## src/rtl/imem_loader_pkg.sv

```systemverilog
// Shared definitions for the instruction-memory boot loader: FSM states,
// frame constants and the running-checksum helper.
package loader_pkg;

  typedef enum logic [2:0] {
    ST_IDLE   = 3'd0,
    ST_LEN_HI = 3'd1,
    ST_LEN_LO = 3'd2,
    ST_DATA   = 3'd3,
    ST_CSUM   = 3'd4,
    ST_DONE   = 3'd5,
    ST_ERR    = 3'd6
  } state_t;

  localparam logic [7:0] LOADER_MAGIC = 8'hA5;
  localparam int BYTE_WIDTH  = 8;
  localparam int WORD_WIDTH  = 32;
  localparam int COUNT_WIDTH = 16;

  function automatic logic [BYTE_WIDTH-1:0] csum_update(
    input logic [BYTE_WIDTH-1:0] acc,
    input logic [BYTE_WIDTH-1:0] data
  );
    return acc ^ data;
  endfunction

endpackage

```

## src/rtl/imem_loader.sv

```systemverilog
// Framed byte-stream boot loader: assembles big-endian words into instruction
// memory and holds the core in reset until the frame checksum verifies.
module imem_loader
  import loader_pkg::*;
#(
  parameter int          ADDR_WIDTH = 10,
  parameter logic [31:0] TEXT_BASE  = 32'h0000_3000
) (
  input  logic                  clk,
  input  logic                  rst,
  input  logic [7:0]            rx_data,
  input  logic                  rx_valid,
  output logic                  rx_ready,
  input  logic                  reload,
  output logic                  im_we,
  output logic [ADDR_WIDTH-1:0] im_addr,
  output logic [31:0]           im_wdata,
  output logic                  cpu_rst,
  output logic                  done,
  output logic                  err,
  output logic [31:0]           load_base
);

  // Count compares run one bit wider so N = 2^ADDR_WIDTH fits without wrapping.
  localparam logic [COUNT_WIDTH:0] CAPACITY = {{COUNT_WIDTH{1'b0}}, 1'b1} << ADDR_WIDTH;
  localparam logic [COUNT_WIDTH:0] ONE_EXT  = {{COUNT_WIDTH{1'b0}}, 1'b1};

  state_t                   state_r, next_state_s;
  logic [COUNT_WIDTH-1:0]   count_r;
  logic [ADDR_WIDTH:0]      word_idx_r;
  logic [1:0]               byte_cnt_r;
  logic [23:0]              asm_r;
  logic [BYTE_WIDTH-1:0]    xor_r;
  logic                     rx_ready_r, cpu_rst_r, done_r, err_r;
  logic                     rx_ready_s, cpu_rst_s, done_s, err_s;
  logic                     im_we_r;
  logic [ADDR_WIDTH-1:0]    im_addr_r;
  logic [WORD_WIDTH-1:0]    im_wdata_r;
  logic                     xfer_s, word_done_s, last_word_s, reload_s;
  logic [COUNT_WIDTH:0]     len_s, next_word_s;

  assign xfer_s      = rx_valid & rx_ready_r;
  assign word_done_s = (state_r == ST_DATA) & xfer_s & (byte_cnt_r == 2'd3);
  assign reload_s    = reload & ((state_r == ST_DONE) | (state_r == ST_ERR));
  assign len_s       = {1'b0, count_r[15:8], rx_data};
  assign next_word_s = (COUNT_WIDTH+1)'(word_idx_r) + ONE_EXT;
  assign last_word_s = (next_word_s == {1'b0, count_r});

  // State register
  always_ff @(posedge clk or negedge rst) begin
    if (!rst) begin
      state_r <= ST_IDLE;
    end else begin
      state_r <= next_state_s;
    end
  end

  // Next-state decode
  always_comb begin
    next_state_s = state_r;
    case (state_r)
      ST_IDLE:   if (xfer_s && rx_data == LOADER_MAGIC) next_state_s = ST_LEN_HI;
                 else next_state_s = ST_IDLE;
      ST_LEN_HI: if (xfer_s) next_state_s = ST_LEN_LO;
                 else next_state_s = ST_LEN_HI;
      ST_LEN_LO: begin
        if (!xfer_s)                           next_state_s = ST_LEN_LO;
        else if (len_s > CAPACITY)             next_state_s = ST_ERR;
        else if (len_s == {(COUNT_WIDTH+1){1'b0}}) next_state_s = ST_CSUM;
        else                                   next_state_s = ST_DATA;
      end
      ST_DATA:   if (word_done_s && last_word_s) next_state_s = ST_CSUM;
                 else next_state_s = ST_DATA;
      ST_CSUM: begin
        if (!xfer_s)              next_state_s = ST_CSUM;
        else if (rx_data == xor_r) next_state_s = ST_DONE;
        else                      next_state_s = ST_ERR;
      end
      ST_DONE:   if (reload) next_state_s = ST_IDLE;
                 else next_state_s = ST_DONE;
      ST_ERR:    if (reload) next_state_s = ST_IDLE;
                 else next_state_s = ST_ERR;
      default:   next_state_s = ST_IDLE;
    endcase
  end

  // Output decode from the upcoming state so the status outputs can be registered
  always_comb begin
    rx_ready_s = 1'b1;
    cpu_rst_s  = 1'b1;
    done_s     = 1'b0;
    err_s      = 1'b0;
    case (next_state_s)
      ST_DONE: begin rx_ready_s = 1'b0; cpu_rst_s = 1'b0; done_s = 1'b1; end
      ST_ERR:  begin rx_ready_s = 1'b0; err_s = 1'b1; end
      default: begin rx_ready_s = 1'b1; cpu_rst_s = 1'b1; end
    endcase
  end

  // Status output registers
  always_ff @(posedge clk or negedge rst) begin
    if (!rst) begin
      rx_ready_r <= 1'b1;
      cpu_rst_r  <= 1'b1;
      done_r     <= 1'b0;
      err_r      <= 1'b0;
    end else begin
      rx_ready_r <= rx_ready_s;
      cpu_rst_r  <= cpu_rst_s;
      done_r     <= done_s;
      err_r      <= err_s;
    end
  end

  // Frame datapath: length capture, byte assembly, word index and checksum
  always_ff @(posedge clk or negedge rst) begin
    if (!rst) begin
      count_r    <= {COUNT_WIDTH{1'b0}};
      word_idx_r <= {(ADDR_WIDTH+1){1'b0}};
      byte_cnt_r <= 2'd0;
      asm_r      <= 24'd0;
      xor_r      <= 8'd0;
    end else if (reload_s) begin
      word_idx_r <= {(ADDR_WIDTH+1){1'b0}};
      byte_cnt_r <= 2'd0;
      xor_r      <= 8'd0;
    end else begin
      case (state_r)
        ST_LEN_HI: if (xfer_s) count_r[15:8] <= rx_data;
        ST_LEN_LO: if (xfer_s) count_r[7:0]  <= rx_data;
        ST_DATA: begin
          if (xfer_s) begin
            asm_r      <= {asm_r[15:0], rx_data};
            byte_cnt_r <= byte_cnt_r + 2'd1;
            xor_r      <= csum_update(xor_r, rx_data);
            if (byte_cnt_r == 2'd3) word_idx_r <= word_idx_r + {{ADDR_WIDTH{1'b0}}, 1'b1};
          end
        end
        default: ;
      endcase
    end
  end

  // Instruction-memory write port, one strobe per completed word
  always_ff @(posedge clk or negedge rst) begin
    if (!rst) begin
      im_we_r    <= 1'b0;
      im_addr_r  <= {ADDR_WIDTH{1'b0}};
      im_wdata_r <= 32'd0;
    end else begin
      im_we_r <= word_done_s;
      if (word_done_s) begin
        im_addr_r  <= word_idx_r[ADDR_WIDTH-1:0];
        im_wdata_r <= {asm_r, rx_data};
      end
    end
  end

  assign rx_ready  = rx_ready_r;
  assign cpu_rst   = cpu_rst_r;
  assign done      = done_r;
  assign err       = err_r;
  assign im_we     = im_we_r;
  assign im_addr   = im_addr_r;
  assign im_wdata  = im_wdata_r;
  assign load_base = TEXT_BASE;

endmodule
```

## config.mk

```make
export PLATFORM = asap7
export DESIGN_NAME = imem_loader
export DESIGN_NICKNAME = d
export VERILOG_FILES = /design/src/rtl/imem_loader_pkg.sv /design/src/rtl/imem_loader.sv
export SDC_FILE = /design/constraint.sdc
export NUM_CORES = 1
export LEC_CHECK = 0
export BUFFER_PORTS_ARGS = -buffer_cell BUFx2_ASAP7_75t_R
export CORE_MARGIN = 2
export CORE_UTILIZATION = 42
export CORNER = BC
export CTS_CLUSTER_DIAMETER = 40
export DETAILED_ROUTE_END_ITERATION = 8
export PLACE_DENSITY = 0.61
export SYNTH_ARGS = -nofsm -noshare
export SYNTH_HDL_FRONTEND = slang
export SYNTH_SLANG_ARGS = --single-unit
```

## constraint.sdc

```tcl
# times in ps, capacitances in fF
create_clock -name clk -period 300 [get_ports clk]
set_input_delay 30 -clock clk [delete_from_list [all_inputs] [get_ports clk]]
set_output_delay 30 -clock clk [all_outputs]
set_load 1 [all_outputs]
```

==> qor.yml, run 1 <==
ctsHoldBuffers: 1
global_route.usage.m4_pct: 2.09
skew_pair_late_insertion_delay_ps: 51
static-leakage-power_nw: 47.0
crit_arrival_ps: 306
gr-usage-m2_pct: 15.0
die-height_um: 18.1
worstSetupStartpointType: "flop"
drt_wl_total_um: 1610
critical_path.startpoint: "word_idx_r[2]$_DFFE_PN0P_"
clock_tree_from_tritoncts: "done"
asyncSetResetFlopFracSynth_pct: 100
grt_first_pass_wirelength_um: 2560
yosys_most_used_dff: "DFFASRHQNx1_ASAP7_75t_R"
top_usage_layer: "M2"
post-route-drc-count: 0
power_density_nw_per_um2: 14000
routed-via-count: 5240
core_region_area_um2: 193
worst_r2r_src: "word_idx_r[2]$_DFFE_PN0P_"
synthMostInstantiatedCell: "DFFASRHQNx1_ASAP7_75t_R"
design.final.nets: 737
via_count_of_the_first_global_routing_pass: 4815
synth_largest_type_area_fraction_pct: 50.5
port_buffers: 58
fmax_ghz: 3.73
clk_root_buf: "BUFx4_ASAP7_75t_R"
syn-instance-count: 568
rrSetupSlack_ps: 32
grt.overflow.total: 0
timing.reg2reg.worst_path_depth: 6
post-synth-top-area-cell: "DFFASRHQNx1_ASAP7_75t_R"
cts_setup_buffers: 0
clockBufferDepth: 2
finalWorstPathRequiredPeriod_ps: 268
report.final.hold_viol_count: 0
die_x_um: 18.1
ys.warnings.count: 1
floorplan.initialDensity_pct: 43.3
syn_avg_cell_area_um2: 0.147
synth_sequential_area_ratio_pct: 50.5
area_delta_synth_final_pct: 13.9
antenna_cells: 0
synth_seq_cells: 111
ant_nets: 0
final_max_slew_viol_count: 0
layout.filler_cells: 1013
detail_route.wl_per_cell_um: 1.94
rsz0062_at_grt: "false"
placementRows: 51
final_min_period_over_clock_period_pct: 89.4
worst_hold_startpoint: "rx_data[6]"
pin_count_of_the_biggest_net_entering_global_routing: 45
worst_setup_hold_path_clk_slew_ps: 24
detailed_router_s_first_iteration_violation_count: 115
ios: 91
outcome: "complete, no violations"
detailedRoute.firstPassIterationCount: 2
post_drt_via_cell_ratio: 6.31
finalSetupViolCount: 0
ys_top_cells_by_count: "DFFASRHQNx1_ASAP7_75t_R, INVx1_ASAP7_75t_R, BUFx2_ASAP7_75t_R"
hp-class: "in -> reg"
synth_top_cells_by_area: "DFFASRHQNx1_ASAP7_75t_R, OA21x2_ASAP7_75t_R, BUFx2_ASAP7_75t_R"
max-cap-violations: 0
worst_ep_required_time_ps: 338
postPlaceCellArea_um2: 92.8
htree_levels: 3
worst_clock_skew_ps: 4.21
worst_ir_drop_vdd_v: 0.00398
track_usage_pct: 6.01
number_of_resized_instances_in_the_post_cts_repair_step: 0
finalWorstSetupSlack_ps: 31.8
relative_max_transition_margin_pct: 58.4
m3_track_usage_gr_pct: 11.0
worst-setup-path-type: "reg -> reg"
setup.worst_path.end: "err$_DFF_PN0_"
placement.setup.worst_slack_ps: 37.9
stdcell_area_um2: 94.9
rr_endpoint: "err$_DFF_PN0_"
numClockSinks: 111
netlist_area_um2: 83.3
power.total_mw: 1.33
drive_gt1_share_pct: 28.4
post-dp-hpwl_um: 1180
critical_path.endpoint_type: "flop"
tightest_slew_ps: 133
routabilityCongestion: 0.549
fin_worst_hold_slack_ps: 3.05
number_of_clock_buffers_inserted_by_tritoncts: 9
critPathMaxFanout: 10
yosysUniqueCellTypes: 35
die-area_um2: 327
fin_tns_setup_ps: 0
==> layout make-up <==
class	count	area, µm²	share of cell area, %
clock inverters	4	0.627	0.661
well taps	102	2.97	3.13
inverters	67	2.95	3.10
clock buffers	11	1.39	1.46
repair buffers	73	5.63	5.93
multi-input cells	320	33.0	34.8
tie cells	143	6.25	6.59
flip-flops and latches	111	42.1	44.3
==> state kept, by name (all words and copies together), names as in the netlist <==
register and count:
im_wdata 32, asm_r 24, count_r 16, word_idx_r 11, im_addr 10, xor_r 8, state_r 3, byte_cnt_r 2
cpu_rst 1, done 1, err 1, im_we 1, rx_ready 1
==> per-layer routing <==
layer	routed length (µm)	vias up
M6	0	0
M3	727	270
M7	0	-
M5	45	0
M2	697	2929
M1	-	1986
M4	140	55
==> cell families (layout without fill, tap and decap cells) <==
logic type,count (synthesis),in the layout,synth area share (%)
buffers and inverters,135,155,9.78
xor gates and xnor gates,24,24,4.62
adders and majority gates,1,1,0.157
DFF,111,111,50.5
other,2,143,0.105
AOI/OAI and AO/OA,139,139,17.7
and+or+nand+nor,156,156,17.2
==> power breakdown <==
part	internal, mW	switching (mW)	total, mW
combinational	0.207	0.172	0.379
clock	0.129	0.192	0.321
sequential	0.550	0.0838	0.634
==> layout by cell type, fill, tap and decap left out, drive strengths merged <==
master,n
AND2,19
AND3,31
AND4,9
AND5,2
AO21,29
AO22,2
AO221,1
AO32,3
AOI21,31
AOI211,1
AOI22,2
BUF,84
CKINVDC,1
DFFASRHQN,111
INV,70
MAJ,1
NAND2,48
NAND3,2
NOR2,16
NOR3,1
OA21,60
OA211,2
OAI21,6
OAI22,2
OR2,10
OR3,9
OR4,5
OR5,4
TIEHI,113
TIELO,30
XNOR2,10
XOR2,14
==> worst min path at each step <==
stage                         endpoint  slack, ps  cells past startpoint
2_1_floorplan        cpu_rst$_DFF_PN1_          4                      0
3_3_place_gp    im_addr[1]$_DFFE_PN0P_         39                      1
3_5_place_dp    im_addr[2]$_DFFE_PN0P_         40                      1
4_1_cts         count_r[0]$_DFFE_PN0P_          1                      3
5_1_grt        count_r[12]$_DFFE_PN0P_          1                      2
6_report       count_r[14]$_DFFE_PN0P_          3                      2
==> worst max-delay path, cell delays in order, from the launching register on <==
cell and delay (ps):
DFFASRHQNx1_ASAP7_75t_R 60, OR4x1_ASAP7_75t_R 52, OR4x2_ASAP7_75t_R 47, OR3x1_ASAP7_75t_R 24
XNOR2x2_ASAP7_75t_R 23, AND4x1_ASAP7_75t_R 24, OA21x2_ASAP7_75t_R 21
==> stage by stage <==
stage,util (%),instances
5_1_grt,49.3,831
3_3_place_gp,48.2,814
2_1_floorplan,-,709
3_5_place_dp,48.2,814
4_1_cts,49.2,830
6_report,49.3,831
Power figures use the tool's default switching activity.
==> run 2: changes to the inputs <==
--- a/config.mk
+++ b/config.mk
@@ -11,6 +11,7 @@
 export CORNER = BC
 export CTS_CLUSTER_DIAMETER = 40
 export DETAILED_ROUTE_END_ITERATION = 8
+export MAX_ROUTING_LAYER = M5
 export PLACE_DENSITY = 0.61
 export SYNTH_ARGS = -nofsm -noshare
 export SYNTH_HDL_FRONTEND = slang
==> run 2 against run 1 <==
Fmax barely moved. Highest routed layer unchanged. Combinational power barely moved. Flip-flop and latch count did not move.
==> qor.yml, run 2 (synthesis gave the netlist of run 1 again) <==
outcome: "complete, no violations"  # unchanged
max-cap-violations: 0  # unchanged
number_of_clock_buffers_inserted_by_tritoncts: 9  # unchanged
fin_tns_setup_ps: 0  # unchanged
dr_wl_m3_um: 750  # was 727 µm
rr_endpoint: "err$_DFF_PN0_"  # unchanged
die_x_um: 18.1  # unchanged
ctsHoldBuffers: 1  # unchanged
detailed_router_s_first_iteration_violation_count: 186  # was 115
die-height_um: 18.1  # unchanged
power_switching_share_pct: 34.4  # was 33.5%
fin_worst_hold_slack_ps: 2.54  # was 3.05 ps
finalSetupViolCount: 0  # unchanged
track_usage_pct: 7.82  # was 6.01%
drive_gt1_share_pct: 28.7  # was 28.4%
tightest_slew_ps: 130  # was 133 ps
relative_max_transition_margin_pct: 59.4  # was 58.4%
largest_register_ffs: 32  # unchanged
via_count_of_the_first_global_routing_pass: 4932  # was 4815
hp-class: "in -> reg"  # unchanged
seqPwrFrac_pct: 47.7  # was 47.6%
pin_count_of_the_biggest_net_entering_global_routing: 45  # unchanged
cts_setup_buffers: 0  # unchanged
placementRows: 51  # unchanged
final_min_period_over_clock_period_pct: 89.4  # about the same
m2_length_um: 662  # was 697 µm
fmax_ghz: 3.73  # about the same
final_max_slew_viol_count: 0  # unchanged
numClockSinks: 111  # unchanged
mostFrequentLayoutCells: "TIEHIx1_ASAP7_75t_R, DFFASRHQNx1_ASAP7_75t_R, INVx1_ASAP7_75t_R"  # unchanged
crit_slowest_cell: "DFFASRHQNx1_ASAP7_75t_R"  # unchanged
whs_path_depth: 2  # unchanged
port_buffers: 58  # unchanged
cpPeakStageDelay_ps: 59  # was 60 ps
skew_pair_late_insertion_delay_ps: 52  # was 51 ps
finalWorstPathRequiredPeriod_ps: 268  # about the same
post_drt_via_cell_ratio: 6.32  # was 6.31
routed-via-count: 5269  # was 5240
worst_hold_startpoint: "rx_data[3]"  # was rx_data[6]
p_int_uw: 873  # was 886 µW
rrSetupSlack_ps: 32  # about the same
cp_num_buf_inv: 0  # unchanged
drt_wl_total_um: 1610  # about the same
post-route-drc-count: 0  # unchanged
path_delay_family: "simple AND/OR/NAND/NOR gates"  # unchanged
clock_tree_from_tritoncts: "done"  # unchanged
worst_r2r_src: "word_idx_r[2]$_DFFE_PN0P_"  # unchanged
grt.overflow.total: 0  # unchanged
number_of_resized_instances_in_the_post_cts_repair_step: 0  # unchanged
static-leakage-power_nw: 47.0  # about the same
area_delta_synth_final_pct: 14.5  # was 13.9%
power.switching_uw: 458  # was 447 µW
post-dp-hpwl_um: 1190  # was 1180 µm
routabilityCongestion: 0.608  # was 0.549
timing.hold.worst_endpoint: "count_r[11]$_DFFE_PN0P_"  # was count_r[14]$_DFFE_PN0P_
worstSetupStartpointType: "flop"  # unchanged
crit_path_cell_trace: "OR4x1 > OR4x2 > OR3x1 > XNOR2x2 > AND4x1 > OA21x2"  # unchanged
design.final.nets: 739  # was 737
critical_path.endpoint_type: "flop"  # unchanged
power_density_nw_per_um2: 13900  # was 14000 nW/µm²
detailedRoute.firstPassIterationCount: 3  # was 2
crit_arrival_ps: 307  # was 306 ps
critPathMaxFanout: 10  # unchanged
die-area_um2: 327  # unchanged
timing.reg2reg.worst_path_depth: 6  # unchanged
worst_ep_required_time_ps: 339  # was 338 ps
floorplan.initialDensity_pct: 43.3  # unchanged
worst_clock_skew_ps: 5.20  # was 4.21 ps
rsz0062_at_grt: "false"  # unchanged
worst_ir_drop_vdd_v: 0.00387  # was 0.00398 V
clk_root_buf: "BUFx4_ASAP7_75t_R"  # unchanged
detail_route.wl_per_cell_um: 1.94  # about the same
ant_nets: 0  # unchanged
mostFrequentLayoutCell: "TIEHIx1_ASAP7_75t_R"  # unchanged
clkPwrFrac_pct: 23.8  # was 24.0%
grt_first_pass_wirelength_um: 2550  # was 2560 µm
htree_levels: 3  # unchanged
clockBufferDepth: 2  # unchanged
worst-setup-path-type: "reg -> reg"  # unchanged
ios: 91  # unchanged
antenna_cells: 0  # unchanged
worst_setup_hold_path_clk_slew_ps: 24  # about the same
core_region_area_um2: 193  # unchanged
report.final.hold_viol_count: 0  # unchanged
route.m4.wl_um: 150  # was 140 µm
combinational_power_share_pct: 28.5  # was 28.4%
[run 2: cell count changes in the layout (fill, tap and decap cells not counted)]
cell / before / now
BUFx2_ASAP7_75t_R: 60 / 63
INVx5_ASAP7_75t_R: 2 / 0
BUFx12_ASAP7_75t_R: 2 / 1
CKINVDCx5p33_ASAP7_75t_R: 0 / 1
CKINVDCx8_ASAP7_75t_R: 0 / 1
INVx4_ASAP7_75t_R: 0 / 1
[run 2: routing by layer]
layer / global-route usage [%] / share of wire, % / up-vias
M1: - / - / 1991
M2: 14.0 / 41 / 2974
M3: 11.3 / 46 / 251
M4: 2.62 / 9.3 / 53
M5: 1.61 / 3.1 / 0
M6: - / 0 / 0
M7: - / 0 / -
[run 2: power by group through the flow]
stage | Clock (mW) | Sequential [mW] | Combinational, mW
after CTS | 0.322 | 0.634 | 0.379
after global placement | 0 | 0.647 | 0.373
after floorplan | 0 | 0.633 | 0.338
after global routing | 0.338 | 0.641 | 0.399
final | 0.317 | 0.635 | 0.379
after detailed placement | 0 | 0.648 | 0.378
[run 2: area by class of cell]
class | count | area (µm²)
fillers | 1029 | 97.2
flip-flops and latches | 111 | 42.1
multi-input cells | 320 | 33.0
tie cells | 143 | 6.25
repair buffers | 75 | 5.77
well taps | 102 | 2.97
inverters | 67 | 2.95
clock buffers | 11 | 1.22
clock inverters | 5 | 1.15
[run 2: worst max path at each step]
stage | start | to | cells past startpoint
global placement | word_idx_r[2]$_DFFE_PN0P_ | err$_DFF_PN0_ | 6
floorplan | word_idx_r[1]$_DFFE_PN0P_ | err$_DFF_PN0_ | 7
finish | word_idx_r[2]$_DFFE_PN0P_ | err$_DFF_PN0_ | 6
detailed placement | word_idx_r[2]$_DFFE_PN0P_ | rx_ready$_DFF_PN1_ | 7
CTS | word_idx_r[2]$_DFFE_PN0P_ | rx_ready$_DFF_PN1_ | 7
global route | word_idx_r[0]$_DFFE_PN0P_ | rx_ready$_DFF_PN1_ | 7
[run 2: through the flow]
stage               setup WS, ps  cell area [µm²]  util (%)  power (mW)  instances
detailed placement          37.0             92.8      48.2        1.03        814
global route                24.3             95.4      49.5        1.38        834
global placement            41.2             92.8      48.2        1.02        814
finish                      31.7             95.4      49.5        1.33        834
CTS                         32.3             95.2      49.4        1.34        831
floorplan                   52.0             89.5         -       0.970        709
==> run 3: changes to the inputs <==
--- a/config.mk
+++ b/config.mk
@@ -13,6 +13,7 @@
 export DETAILED_ROUTE_END_ITERATION = 8
 export MAX_ROUTING_LAYER = M5
 export PLACE_DENSITY = 0.61
+export SLEW_MARGIN = 20
 export SYNTH_ARGS = -nofsm -noshare
 export SYNTH_HDL_FRONTEND = slang
 export SYNTH_SLANG_ARGS = --single-unit
==> constraint.sdc (replaced) <==
# times in ps, capacitances in fF
create_clock -name clk -period 300 [get_ports clk]
set_input_delay 15 -clock clk [delete_from_list [all_inputs] [get_ports clk]]
set_output_delay 15 -clock clk [all_outputs]
set_load 1 [all_outputs]
==> run 3 against run 2 <==
Wire length increased by 1.7%. Total power increased by 0.20%. Fmax rose by 0.21%. Sequential share of layout area shrank 0.37 points. Critical endpoint is now rx_ready$_DFF_PN1_. Largest power group unchanged.
==> qor.yml, run 3 (synthesis gave the netlist of run 1 again) <==
outcome: "complete, no violations"  # unchanged
port_buffers: 58  # unchanged
numClockSinks: 111  # unchanged
detailed_router_s_first_iteration_violation_count: 150  # was 186
number_of_clock_buffers_inserted_by_tritoncts: 9  # unchanged
routed-via-count: 5409  # was 5269
skew_pair_late_insertion_delay_ps: 52  # about the same
die-height_um: 18.1  # unchanged
final_max_slew_viol_count: 0  # unchanged
placementRows: 51  # unchanged
tightest_slew_ps: 153  # was 130 ps
number_of_resized_instances_in_the_post_cts_repair_step: 0  # unchanged
track_usage_pct: 7.93  # was 7.82%
drive_gt1_share_pct: 30.0  # was 28.7%
via_count_of_the_first_global_routing_pass: 4879  # was 4932
post_drt_via_cell_ratio: 6.38  # was 6.32
critPathMaxFanout: 10  # unchanged
grt_first_pass_wirelength_um: 2570  # was 2550 µm
detailedRoute.firstPassIterationCount: 4  # was 3
area_delta_synth_final_pct: 15.5  # was 14.5%
ios: 91  # unchanged
worst_hold_startpoint: "rx_data[5]"  # was rx_data[3]
ant_nets: 0  # unchanged
worst-setup-path-type: "reg -> reg"  # unchanged
critical_path.startpoint: "word_idx_r[0]$_DFFE_PN0P_"  # was word_idx_r[2]$_DFFE_PN0P_
fin_tns_setup_ps: 0  # unchanged
die-area_um2: 327  # unchanged
path_delay_family: "simple AND/OR/NAND/NOR gates"  # unchanged
power.total_mw: 1.33  # about the same
critical_path.endpoint_type: "flop"  # unchanged
cpPeakStageDelay_ps: 59  # about the same
antenna_cells: 0  # unchanged
clockBufferDepth: 2  # unchanged
worst_ir_drop_vdd_v: 0.00386  # was 0.00387 V
clock_tree_from_tritoncts: "done"  # unchanged
hp-class: "in -> reg"  # unchanged
core_region_area_um2: 193  # unchanged
report.final.hold_viol_count: 0  # unchanged
power_density_nw_per_um2: 13900  # about the same
route.m4.wl_um: 159  # was 150 µm
clk_root_buf: "BUFx4_ASAP7_75t_R"  # unchanged
design.final.nets: 753  # was 739
dr_wl_m3_um: 753  # was 750 µm
finalWorstPathRequiredPeriod_ps: 268  # about the same
largest_register_ffs: 32  # unchanged
static-leakage-power_nw: 47.5  # was 47.0 nW
mostFrequentLayoutCells: "TIEHIx1_ASAP7_75t_R, DFFASRHQNx1_ASAP7_75t_R, BUFx2_ASAP7_75t_R"  # was TIEHIx1_ASAP7_75t_R, DFFASRHQNx1_ASAP7_75t_R, INVx1_ASAP7_75t_R
grt.overflow.total: 0  # unchanged
worst_setup_hold_path_clk_slew_ps: 25  # was 24 ps
finalSetupViolCount: 0  # unchanged
worst_ep_required_time_ps: 339  # about the same
post-dp-hpwl_um: 1160  # was 1190 µm
relative_max_transition_margin_pct: 52.2  # was 59.4%
crit_arrival_ps: 307  # about the same
fmax_ghz: 3.73  # about the same
post-route-drc-count: 0  # unchanged
htree_levels: 3  # unchanged
fin_worst_hold_slack_ps: 1.27  # was 2.54 ps
rsz0062_at_grt: "false"  # unchanged
worst_clock_skew_ps: 4.63  # was 5.20 ps
drt_wl_total_um: 1640  # was 1610 µm
m2_length_um: 674  # was 662 µm
floorplan.initialDensity_pct: 43.3  # unchanged
final_min_period_over_clock_period_pct: 89.3  # was 89.4%
max-cap-violations: 0  # unchanged
cp_num_buf_inv: 0  # unchanged
mostFrequentLayoutCell: "TIEHIx1_ASAP7_75t_R"  # unchanged
detail_route.wl_per_cell_um: 1.94  # about the same
pin_count_of_the_biggest_net_entering_global_routing: 60  # was 45
placement.setup.worst_slack_ps: 38.0  # was 37.0 ps
worstSetupStartpointType: "flop"  # unchanged
routabilityCongestion: 0.615  # was 0.608
finalWorstSetupSlack_ps: 32.2  # was 31.7 ps
crit_slowest_cell: "DFFASRHQNx1_ASAP7_75t_R"  # unchanged
die_x_um: 18.1  # unchanged
crit_path_cell_trace: "OR4x1 > OR4x2 > AO21x1 > AO22x1 > AO221x1 > OA21x2 > NOR2x2"  # was OR4x1 > OR4x2 > OR3x1 > XNOR2x2 > AND4x1 > OA21x2
worst_r2r_src: "word_idx_r[0]$_DFFE_PN0P_"  # was word_idx_r[2]$_DFFE_PN0P_
[run 3: what timing repair did]
action                     4_1_cts  5_1_grt
hold buffers                    19        1
hold endpoints to repair        59        5
setup buffers                    0        0
setup endpoints to repair        0        0
[run 3: where the power goes]
| part | switching, mW | internal (mW) |
|---|---|---|
| combinational | 0.173 | 0.210 |
| sequential | 0.0844 | 0.550 |
| clock | 0.201 | 0.115 |
[run 3: layout make-up]
| cell class | count | area [µm²] |
|---|---|---|
| Sequential cell | 111 | 42.1 |
| Clock inverter | 5 | 0.977 |
| Tap cell | 102 | 2.97 |
| Multi-Input combinational cell | 320 | 33.0 |
| Clock buffer | 11 | 1.22 |
| Timing Repair Buffer | 89 | 6.77 |
| Tie cell | 143 | 6.25 |
| Fill cell | 1030 | 96.3 |
| Inverter | 67 | 2.95 |
[run 3: tightest hold or removal path, delay by kind of cell]
family | cells | cell delay (ps)
AO/OA/AOI/OAI | 1 | 20
buffers and inverters | 2 | 31
[run 3: path summary, 6_finish.rpt]
path,cells after the start,endpoint,slack (ps)
max,7,rx_ready$_DFF_PN1_,32
min,3,count_r[5]$_DFFE_PN0P_,1
max reg2reg,7,rx_ready$_DFF_PN1_,32
min reg2reg,1,im_addr[2]$_DFFE_PN0P_,40
max in group asynchronous,5,rx_ready$_DFF_PN1_,251
min in group asynchronous,5,asm_r[12]$_DFFE_PN0P_,10
[run 3: per-stage QoR]
stage | utilization (%) | instances | area (µm²)
detailed placement | 48.1 | 812 | 92.6
finish | 50.0 | 848 | 96.2
global placement | 48.1 | 812 | 92.6
CTS | 49.9 | 847 | 96.2
floorplan | - | 709 | 89.5
global route | 50.0 | 848 | 96.2
[run 3: routing by layer]
metal | vias up | GRT usage (%) | share of wire (%)
M3 | 277 | 11.4 | 46
M7 | - | - | 0
M2 | 3058 | 14.5 | 41
M4 | 55 | 2.45 | 9.7
M6 | 0 | - | 0
M1 | 2019 | - | -
M5 | 0 | 1.53 | 3.3
